==> config.mk <==
export PLATFORM = ihp-sg13g2
export DESIGN_NAME = fetch_queue
export DESIGN_NICKNAME = d
export VERILOG_FILES = /design/src/rtl/fetch_queue.sv
export SDC_FILE = /design/constraint.sdc
export NUM_CORES = 1
export LEC_CHECK = 0
export ABC_AREA = 0
export ABC_CLOCK_PERIOD_IN_PS = 3600
export BUFFER_PORTS_ARGS = -buffer_cell sg13g2_buf_2
export CORE_ASPECT_RATIO = 0.6
export CORE_MARGIN = 20
export CORE_UTILIZATION = 45
export DETAILED_ROUTE_END_ITERATION = 6
export GPL_ROUTABILITY_DRIVEN = 1
export PLACE_DENSITY = 0.68
export SETUP_SLACK_MARGIN = 0.3
export SKIP_CTS_REPAIR_TIMING = 1
export SLEW_MARGIN = 30
export SYNTH_ARGS = -nofsm -noshare
export SYNTH_HDL_FRONTEND = slang
export SYNTH_SLANG_ARGS = --single-unit
==> constraint.sdc <==
create_clock -name phi1 -period 3.6 [get_ports phi1]
set_input_delay 0 -clock phi1 [delete_from_list [all_inputs] [get_ports phi1]]
set_output_delay 0 -clock phi1 [all_outputs]
set_load 0.03 [all_outputs]
==> src/rtl/fetch_queue.sv <==
// fetch_queue: prefetching 6502 instruction fetcher that assembles opcode+operand
// packets and buffers them in a DEPTH-entry FIFO with synchronous redirect/flush.
module fetch_queue #(
    parameter int ADDR_WIDTH = 16,
    parameter int REG_WIDTH = 8,
    parameter int DEPTH = 4,
    parameter logic [ADDR_WIDTH-1:0] RESET_PC = 16'h8000
) (
    input  logic                         phi1,
    input  logic                         reset,
    output logic [ADDR_WIDTH-1:0]        mem_addr,
    output logic                         mem_rd,
    input  logic [REG_WIDTH-1:0]         mem_data,
    input  logic                         redirect,
    input  logic [ADDR_WIDTH-1:0]        redirect_pc,
    output logic                         instr_valid,
    input  logic                         instr_ready,
    output logic [REG_WIDTH-1:0]         instr_opcode,
    output logic [REG_WIDTH-1:0]         instr_op_lo,
    output logic [REG_WIDTH-1:0]         instr_op_hi,
    output logic [1:0]                   instr_len,
    output logic [ADDR_WIDTH-1:0]        instr_pc,
    output logic [ADDR_WIDTH-1:0]        fetch_pc,
    output logic [$clog2(DEPTH):0]       count
);
    localparam int PW = $clog2(DEPTH);
    localparam int CW = PW + 1;
    typedef enum logic [1:0] {FETCH_OP, FETCH_B1, FETCH_B2} state_t;

    state_t state_q, state_d;
    logic [ADDR_WIDTH-1:0] fetch_pc_q, fetch_pc_d, pc_q, pc_d, push_pc;
    logic [REG_WIDTH-1:0] op_q, op_d, lo_q, lo_d, push_op, push_lo, push_hi;
    logic [1:0] len_q, len_d, dec_len, push_len;
    logic [PW-1:0] wr_q, wr_d, rd_q, rd_d;
    logic [CW-1:0] count_q, count_d;
    logic cap, push, pop;
    logic [REG_WIDTH-1:0] f_op_q [DEPTH];
    logic [REG_WIDTH-1:0] f_lo_q [DEPTH];
    logic [REG_WIDTH-1:0] f_hi_q [DEPTH];
    logic [1:0] f_len_q [DEPTH];
    logic [ADDR_WIDTH-1:0] f_pc_q [DEPTH];

    function automatic logic [1:0] decode_len(input logic [7:0] op);
        logic [2:0] bbb;
        bbb = op[4:2];
        if (op[3:0] == 4'h8 || op[3:0] == 4'hA || op == 8'h00 || op == 8'h40 || op == 8'h60 || op[1:0] == 2'b11)
            return 2'd1;
        if (op == 8'h20 || bbb == 3'b011 || bbb == 3'b110 || bbb == 3'b111)
            return 2'd3;
        return 2'd2;
    endfunction

    always_ff @(posedge phi1) begin
        if (reset) begin
            state_q <= FETCH_OP;
            fetch_pc_q <= RESET_PC;
            wr_q <= '0;
            rd_q <= '0;
            count_q <= '0;
            op_q <= '0;
            lo_q <= '0;
            len_q <= '0;
            pc_q <= '0;
        end else begin
            state_q <= state_d;
            fetch_pc_q <= fetch_pc_d;
            wr_q <= wr_d;
            rd_q <= rd_d;
            count_q <= count_d;
            op_q <= op_d;
            lo_q <= lo_d;
            len_q <= len_d;
            pc_q <= pc_d;
        end
    end

    always_ff @(posedge phi1) begin
        if (push) begin
            f_op_q[wr_q] <= push_op;
            f_lo_q[wr_q] <= push_lo;
            f_hi_q[wr_q] <= push_hi;
            f_len_q[wr_q] <= push_len;
            f_pc_q[wr_q] <= push_pc;
        end
    end

    always_comb begin
        state_d = redirect ? FETCH_OP :
                  !cap ? state_q :
                  state_q == FETCH_OP ? (dec_len == 2'd1 ? FETCH_OP : FETCH_B1) :
                  (state_q == FETCH_B1 && len_q == 2'd3) ? FETCH_B2 : FETCH_OP;
    end

    // An opcode is only fetched when a whole slot is free, so operand fetch never stalls.
    always_comb begin
        mem_rd = !reset && (state_q != FETCH_OP || count_q != CW'(DEPTH));
        cap = mem_rd && !redirect;
        dec_len = decode_len(mem_data[7:0]);
        push = cap && ((state_q == FETCH_OP && dec_len == 2'd1) || (state_q == FETCH_B1 && len_q == 2'd2) || state_q == FETCH_B2);
        pop = instr_valid && instr_ready && !redirect;
        push_op = state_q == FETCH_OP ? mem_data : op_q;
        push_len = state_q == FETCH_OP ? dec_len : len_q;
        push_pc = state_q == FETCH_OP ? fetch_pc_q : pc_q;
        push_lo = state_q == FETCH_OP ? '0 : state_q == FETCH_B1 ? mem_data : lo_q;
        push_hi = state_q == FETCH_B2 ? mem_data : '0;
    end

    always_comb begin
        op_d = (cap && state_q == FETCH_OP) ? mem_data : op_q;
        len_d = (cap && state_q == FETCH_OP) ? dec_len : len_q;
        pc_d = (cap && state_q == FETCH_OP) ? fetch_pc_q : pc_q;
        lo_d = (cap && state_q == FETCH_B1) ? mem_data : lo_q;
        fetch_pc_d = redirect ? redirect_pc : fetch_pc_q + ADDR_WIDTH'(cap);
        wr_d = redirect ? '0 : wr_q + PW'(push);
        rd_d = redirect ? '0 : rd_q + PW'(pop);
        count_d = redirect ? '0 : count_q + CW'(push) - CW'(pop);
    end

    always_comb begin
        instr_valid = count_q != '0;
        instr_opcode = instr_valid ? f_op_q[rd_q] : '0;
        instr_op_lo = instr_valid ? f_lo_q[rd_q] : '0;
        instr_op_hi = instr_valid ? f_hi_q[rd_q] : '0;
        instr_len = instr_valid ? f_len_q[rd_q] : '0;
        instr_pc = instr_valid ? f_pc_q[rd_q] : '0;
        mem_addr = fetch_pc_q;
        fetch_pc = fetch_pc_q;
        count = count_q;
    end
endmodule

==> impl_results.md, run 1 <==
- Status: complete, but fails checks
- Violated checks: hold timing
- NumNets Final: 1293
- Worst Path Max Fanout: 8
- Total power: 6310 uW
- Die Y: 206 um
- Most common library cells after synthesis: dfrbpq_1, mux2_1, nand2_1, buf_1, a21oi_1
- Xor/xnor cell area share of the yosys netlist: 1.34%
- Distinct cells, synth: 34
- Largest net degree at the start of global routing: 9
- Clock Tree Root: buf_8
- Power per cell area: 258 mW/mm^2
- Static leakage: 1.42 uW
- Largest family of logic cells by synthesized area: multiplexers
- Period utilisation layout: 59.2%
- Hpwl dp: 28.5 mm
- Longest Clk Path Bufs: 3
- ANT cells: 0
- R2R setup slack: 1.50 ns
- Max cap viols: 0
- Proportion of layout cells with a drive suffix above 1: 12.4%
- Simple-Gate Fraction of Synth Area: 8.64%
- CTS tree: built
- Vias in the first global route: 7916
- Post-route DRC: 0
- Mux contribution to synthesized area: 25.1%
- First-pass GRT wire length: 56.8 mm
- WL Metal2: 18.2 mm
- WL Metal3: 18.8 mm
- Final Skew: 0.00911 ns
- Fmax: 469 MHz
- Clock period minus worst slack: 2.13 ns
- Die area: 0.0650 mm^2
- Worst Path Required: 3.77 ns
- TNS Setup: 0 ns
- Worst Path Arrival: 2.30 ns
- DR vias/cell: 5.61
- Initial antenna violation count: 0
- Row cnt: 43
- IO Port Bufs: 106
- Gp weighted congestion: 0.487
- Metal4 Wirelength: 247 um
- Final ANT Viol Nets: 0
- Post-synth top area share: 54.0%
- DRT Pass-1 Iters: 4
- Leading area contributor after synthesis: dfrbpq_1
- Worst skew pair latency: 0.29 ns
- Clk sink count: 227
- Per-cell routed wire length: 29.5 um
- Top FF cell, synth: dfrbpq_1
- Max-fanout violation count: 0
- Die width: 316 um
- Syn Area/Cell: 23.2 um^2
- GR Overflow Total: 0
- Slew Viols, Final: 0
- Worst setup EP type: register
- Final-report hold violation count: 1
- Initial core utilization: 46.0%
- WHS: -0.00366 ns
- Kind of critical path: input pin to register
- Sequential area share after synthesis: 54.0%
- Layout area overhead: 18.8%
- CTS buffer count: 38
- Compound-gate portion of the synthesized area: 3.67%
- Reg clk slew, reported paths: 0.03 ns
- Core area: 0.0448 mm^2
- Setup violations, final: 0
- I/O pin total: 107
- Worst hold path type: input pin to register
- # Taps: 0
- Final Non-Filler Cells: 1267
- Dpl cells: 1200
- Cells after synthesis: 887
- RSZ-0062 raised after global routing: no
- Count leader, synth: dfrbpq_1
- Synth Cell Area: 0.0206 mm^2
- Total number of vias: 7114
- Crit start category: input pin
- Leading post-synthesis cells by cell area: dfrbpq_1, mux2_1, mux4_1, nand2_1, buf_16
- Slew margin rel.: 70.9%
- Routed WL: 37.3 mm
- Flops & latches, synth: 227
- Total GRT Usage: 7.50%
- Synthesis Warnings: 1
- Drt initial violations: 333
- CTS HTree Levels: 3
- Worst-Margin Slew: 0.730 ns
- Max IR drop VDD: 4.71 mV
-- state kept, by name (all words and copies together) (netlist names), 3 cells and up --
name / cells
count: 3
fetch_pc: 16
f_op_q: 32
f_len_q: 8
f_hi_q: 32
op_q: 8
lo_q: 8
f_lo_q: 32
pc_q: 16
f_pc_q: 64
-- placed cells by master (no fill, tap or decap) --
cell type,netlist,layout
nor4_1,8,8
or2_1,6,6
mux2_1,192,192
nand3_1,8,8
mux4_1,42,42
buf_2,4,106
and2_1,14,14
a21o_1,3,3
or4_2,1,1
tiehi,1,227
buf_8,14,9
buf_1,62,75
o21ai_1,24,24
dfrbpq_1,227,227
nor2b_1,43,43
and4_2,1,1
a22oi_1,1,1
xnor2_1,14,14
and4_1,1,1
and3_2,2,2
nor3_1,5,5
nor2_1,16,16
xor2_1,5,5
buf_16,12,33
nand2b_1,3,3
a21oi_1,49,49
inv_1,18,18
nand2_1,94,94
a221oi_1,3,3
nand4_1,4,4
nor4_2,1,1
mux2_2,4,4
and3_1,3,3
dlygate4sd3_1,0,25
-- power by group --
part	switching, uW	internal [uW]	total, uW
combinational	183	220	404
sequential	55.1	3580	3640
clock	760	1510	2270
-- final timing paths --
kind,start,endpoint,depth (start not counted)
setup reg to reg,state_q[0],f_pc_q[3][15],7
setup / recovery,reset,f_pc_q[3][15],9
hold / removal,redirect,fetch_pc[7],3
hold reg to reg,pc_q[1],pc_q[1],2
-- cell families after synthesis --
kind of cell,Yosys count
DFF,227
buffers and inverters,112
muxes,238
xor gates and xnor gates,19
AOI/OAI and AO/OA,80
and+or+nand+nor,210
other,1
-- cell type report --
| cell class | instances | area, um^2 |
|---|---|---|
| clock buffers | 42 | 1710 |
| fillers | 2354 | 20300 |
| inverters | 18 | 98.0 |
| multi-input cells | 547 | 7970 |
| flip-flops and latches | 227 | 11100 |
| tie cells | 227 | 1650 |
| repair buffers | 206 | 1910 |
-- layer usage --
metal	vias up	GRT usage [%]	part of all wire, %
Metal4	0	0.0330	0.66
Metal3	54	14.1	50
Metal2	3226	16.0	49
Metal1	3834	-	-
Metal5	-	0	0
-- per-stage QoR --
step                utilization, %  instance area (um^2)  worst slack, ns
CTS                           53.7                 24100             1.49
floorplan                        -                 22200             2.09
detailed placement            49.9                 22300             1.51
finish                        54.6                 24500             1.47
global route                  54.6                 24500             1.32
global placement              49.9                 22300             1.53
-- critical path, cell delays in order --
cell	delay, ns
dlygate4sd3_1	0.36
buf_2	0.10
nor2_1	0.19
o21ai_1	0.28
a221oi_1	0.26
and3_2	0.30
buf_1	0.27
buf_1	0.31
mux2_1	0.22
Note: power is estimated with default switching activity, not from simulation.
==> run 2, diff against run 1 <==
Settings changed: ABC_CLOCK_PERIOD_IN_PS 3600 to 1910, PLACE_DENSITY 0.68 to 0.7.
Clock period 3.6 ns to 1.91 ns, I/O delays scaled along.
==> run 2 against run 1 <==
The flow now finishes without violations; clock-buffer cell count stayed put; largest cell class unchanged; worst hold slack better by 0.056 ns; sequential share of layout area is 0.61 points lower; critical path depth is 2 lower; utilization is 0.76 points higher; first-iteration DRC count is 24% lower; sequential power is 88% higher; critical endpoint is now f_pc_q[2][3]; total power is 89% higher.
==> impl_results.md, run 2 (synthesis gave the netlist of run 1 again) <==
- Clock period minus worst slack: 1.58 ns
- Worst path cell trace: or2_2 -> a221oi_1 -> a221oi_1 -> buf_2 -> and3_2 -> buf_1 -> mux2_1
- Most frequent cells in the layout: tiehi, dfrbpq_1, mux2_1
- Static leakage: 1.42 uW
- CTS tree: built
- Slowest CP cell: dfrbpq_1
- Final ANT Viol Nets: 0
- Slew Viols, Final: 0
- Int Pwr: 10000 uW
- Per-cell routed wire length: 29.5 um
- WL Metal3: 19.5 mm
- Clock Tree Root: buf_8
- Initial core utilization: 46.0%
- Hpwl dp: 29.0 mm
- First-pass GRT wire length: 57.1 mm
- R2R cell count: 7
- CP top delay family: simple AND/OR/NAND/NOR gates
- Worst Hold Depth: 3
- Clock power share: 36.0%
- Worst skew pair latency: 0.29 ns
- Routed WL: 38.0 mm
- CP Depth: 7
- Vias in the first global route: 7876
- # Taps: 0
- Core area: 0.0448 mm^2
- Max cap viols: 0
- Sw Share: 15.9%
- Finished Core Util: 55.4%
- Crit start category: register
- Comb power frac: 6.6%
- RSZ-0062 raised after global routing: no
- Reg clk slew, reported paths: 0.02 ns
- Kind of critical path: register to register
- Setup violations, final: 0
- ANT cells: 0
- Row cnt: 43
- Worst-Margin Slew: 0.420 ns
- Gp weighted congestion: 0.485
- Worst Path Max Fanout: 8
- Worst Path Arrival: 1.74 ns
- Final-report hold violation count: 0
- NumNets Final: 1314
- Slew margin rel.: 83.2%
- Total number of vias: 7185
- DRT Pass-1 Iters: 4
- Longest Clk Path Bufs: 3
- Largest Register: f_pc_q
- Max IR drop VDD: 10.7 mV
- Drt initial violations: 253
- Layout area overhead: 20.5%
- Die area: 0.0650 mm^2
- Sequential Power Share: 57.5%
- IO Port Bufs: 106
- Status: finished clean
- Fmax: 634 MHz
- Largest net degree at the start of global routing: 9
- Worst Path Required: 2.08 ns
- Most common cell after layout, fill and taps aside: tiehi
- Metal4 Wirelength: 512 um
- Max-fanout violation count: 0
- Final Skew: 0.00845 ns
- Period utilisation layout: 82.5%
- WL Metal2: 18.1 mm
- DR vias/cell: 5.58
- I/O pin total: 107
- Die width: 316 um
- Power per cell area: 480 mW/mm^2
- DR top layer: Metal4
- Number of flip-flops in the largest register: 64
- Initial antenna violation count: 0
- Worst hold path type: input pin to register
- P_sw: 1890 uW
- Worst setup EP type: register
- Clk sink count: 227
- Worst path most repeated cell: a221oi_1
- Die Y: 206 um
- CTS buffer count: 38
- GR Overflow Total: 0
- Total GRT Usage: 7.57%
- Proportion of layout cells with a drive suffix above 1: 15.2%
- Buf/Inv on CP: 2
- TNS Setup: 0 ns
- Worst path max stage delay: 0.25 ns
- CTS HTree Levels: 3
- Post-route DRC: 0
[run 2: worst min-delay path, stage by stage]
cell and delay (ns):
buf_2 0.08, a221oi_1 0.12, and4_2 0.10
[run 2: layout make-up]
| class | instances | area [um^2] |
|---|---|---|
| clock buffers | 42 | 1710 |
| repair buffers | 227 | 2240 |
| inverters | 18 | 98.0 |
| flip-flops and latches | 227 | 11100 |
| multi-input cells | 547 | 7980 |
| fillers | 2294 | 20000 |
| tie cells | 227 | 1650 |
[run 2: power groups by stage]
stage	registers (uW)	clock network, uW	logic (uW)
floorplan	6880	0	580
global placement	6900	0	738
detailed placement	6900	0	744
CTS	6850	4320	749
global route	6870	4500	848
finish	6850	4290	782
[run 2: layer usage]
metal   global-route usage (%)  up-vias
Metal2                    15.9     3231
Metal5                       0        -
Metal3                    14.4       79
Metal1                       -     3875
Metal4                  0.0462        0
[run 2: path summary, 6_finish.rpt]
path | slack, ns | endpoint | from
setup / recovery | 0.33 | f_pc_q[2][3] | state_q[0]
hold / removal | 0.05 | state_q[0] | mem_data[1]
setup reg to reg | 0.33 | f_pc_q[2][3] | state_q[0]
hold reg to reg | 0.30 | op_q[0] | op_q[0]
[run 2: through the flow]
stage          worst slack, ns  std cells  power (uW)  hold WS (ns)  instance area, um^2
3_3_place_gp             0.235       1222        7630         0.181                22700
3_5_place_dp             0.153       1222        7640         0.183                22700
2_1_floorplan            0.404       1113        7460        0.0956                22200
4_1_cts                  0.138       1264       11900        -0.137                24400
5_1_grt                  0.271       1288       12200        0.0333                24800
6_report                 0.333       1288       11900        0.0523                24800
==> run 3, diff against run 2 <==
Settings changed: ABC_CLOCK_PERIOD_IN_PS 1910 to 1400.
Clock period 1.91 ns to 1.4 ns, I/O delays scaled along.
==> run 3 against run 2 <==
The run now ends with setup timing unresolved; sequential cell count is the same; maximum frequency up 9.2%; sequential power rose by 36%; largest cell class unchanged; critical endpoint is now f_pc_q[3][12]; final area rose by 12%; final cell count up 5.4%; utilization up 6.4 points; die area unchanged; wire length is 5.2% higher; register-to-register slack got worse by 0.38 ns.
==> impl_results.md, run 3 (synthesis gave the netlist of run 1 again) <==
- Status: complete, but fails checks
- Violated checks: setup timing
- Reg clk slew, reported paths: 0.03 ns
- CTS buffer count: 38
- Slew margin rel.: 87.4%
- Power per cell area: 596 mW/mm^2
- Finished Core Util: 61.8%
- Final Worst Setup Slack: -0.0441 ns
- Vias in the first global route: 8061
- P_sw: 2650 uW
- Gp weighted congestion: 0.480
- Worst Path Required: 1.57 ns
- GR Overflow Total: 0
- Layout area overhead: 34.5%
- Largest Register: f_pc_q
- Die width: 316 um
- Max IR drop VDD: 6.53 mV
- Final Non-Filler Cells: 1358
- Cell area after layout: 0.0277 mm^2
- Worst Path Max Fanout: 8
- CTS HTree Levels: 3
- Setup violations, final: 155
- Final-report hold violation count: 0
- Routed WL: 40.0 mm
- Worst-Margin Slew: 0.317 ns
- DRT Pass-1 Iters: 4
- Clock Tree Root: buf_8
- DR vias/cell: 5.56
- Total number of vias: 7556
- Max-fanout violation count: 0
- Post-place instance area: 0.0234 mm^2
- Worst hold path type: input pin to register
- Kind of critical path: register to register
- Core area: 0.0448 mm^2
- Static leakage: 1.33 uW
- Dpl cells: 1243
- Int Pwr: 13800 uW
- Die area: 0.0650 mm^2
- IO Port Bufs: 106
- Crit start category: register
- RSZ-0062 raised after global routing: yes
- I/O pin total: 107
- Clock period minus worst slack: 1.44 ns
- CTS tree: built
- Hpwl dp: 28.9 mm
- Clock power share: 35.6%
- Number of flip-flops in the largest register: 64
- Max cap viols: 0
- Post-route DRC: 0
- Most common cell after layout, fill and taps aside: tiehi
- Worst skew pair latency: 0.30 ns
- Sw Share: 16.1%
- Final Skew: 0.00816 ns
- Longest Clk Path Bufs: 3
- Most frequent cells in the layout: tiehi, dfrbpq_1, mux2_1
- Initial antenna violation count: 0
- Die Y: 206 um
- Proportion of layout cells with a drive suffix above 1: 25.3%
- Comb power frac: 7.8%
- First-pass GRT wire length: 57.7 mm
- Fmax: 692 MHz
- Slew Viols, Final: 0
- Per-cell routed wire length: 29.5 um
- Row cnt: 43
- Worst Path Arrival: 1.62 ns
- Largest net degree at the start of global routing: 9
- ANT cells: 0
- Final ANT Viol Nets: 0
- Total GRT Usage: 7.65%
- Drt initial violations: 367
- Initial core utilization: 46.0%
- Period utilisation layout: 103%
- Sequential Power Share: 56.7%
- # Taps: 0
- Clk sink count: 227
- Fillers: 2036
- NumNets Final: 1384
- Worst setup EP type: register
-- run 3: cell types whose count changed in the layout (fill, tap and decap cells not counted), sizes merged --
cell / previous run / this run
dlygate4sd3: 21 / 17
buf: 248 / 322
-- run 3: per-stage QoR --
step | hold WS [ns] | setup TNS (ns) | total power (uW) | setup slack, ns
floorplan | 0.0956 | -0.834 | 10200 | -0.0107
global placement | 0.177 | -0.0169 | 10500 | -0.00418
detailed placement | 0.181 | -1.77 | 10500 | -0.0403
CTS | -0.148 | -6.99 | 16300 | -0.148
global route | 0.0219 | -6.74 | 16900 | -0.0701
finish | 0.0184 | -3.11 | 16500 | -0.0441
-- run 3: path summary, 6_finish.rpt --
| path | start | endpoint | slack [ns] | cells after the start |
|---|---|---|---|---|
| min reg2reg | pc_q[8] | pc_q[8] | 0.29 | 2 |
| min | reset | fetch_pc[4] | 0.02 | 3 |
| max | state_q[1] | f_pc_q[3][12] | -0.04 | 8 |
| max reg2reg | state_q[1] | f_pc_q[3][12] | -0.04 | 8 |
-- run 3: worst max-delay path, stage by stage, from the launching register on --
cell and delay (ns):
dfrbpq_2 0.21, or2_1 0.11, a221oi_1 0.08, a221oi_1 0.22, buf_2 0.15, and3_2 0.20
buf_16 0.11, buf_16 0.08, mux2_1 0.16
-- run 3: power groups by stage --
stage	clock (uW)	combinational [uW]	sequential [uW]
6_report	5870	1280	9340
5_1_grt	6150	1370	9360
4_1_cts	5910	1070	9340
3_5_place_dp	0	1060	9410
3_3_place_gp	0	1050	9400
2_1_floorplan	0	834	9390
-- run 3: metal layers --
metal	wire length [um]	track usage (%)
Metal5	109	0
Metal4	508	0
Metal3	19000	14.2
Metal2	20400	16.6
-- run 3: final cells by class --
class / instances / area, um^2 / area share [%]
flip-flops and latches: 227 / 11100 / 40.2
repair buffers: 297 / 4770 / 17.2
inverters: 18 / 99.8 / 0.360
clock buffers: 42 / 1710 / 6.17
multi-input cells: 547 / 8320 / 30.1
tie cells: 227 / 1650 / 5.95
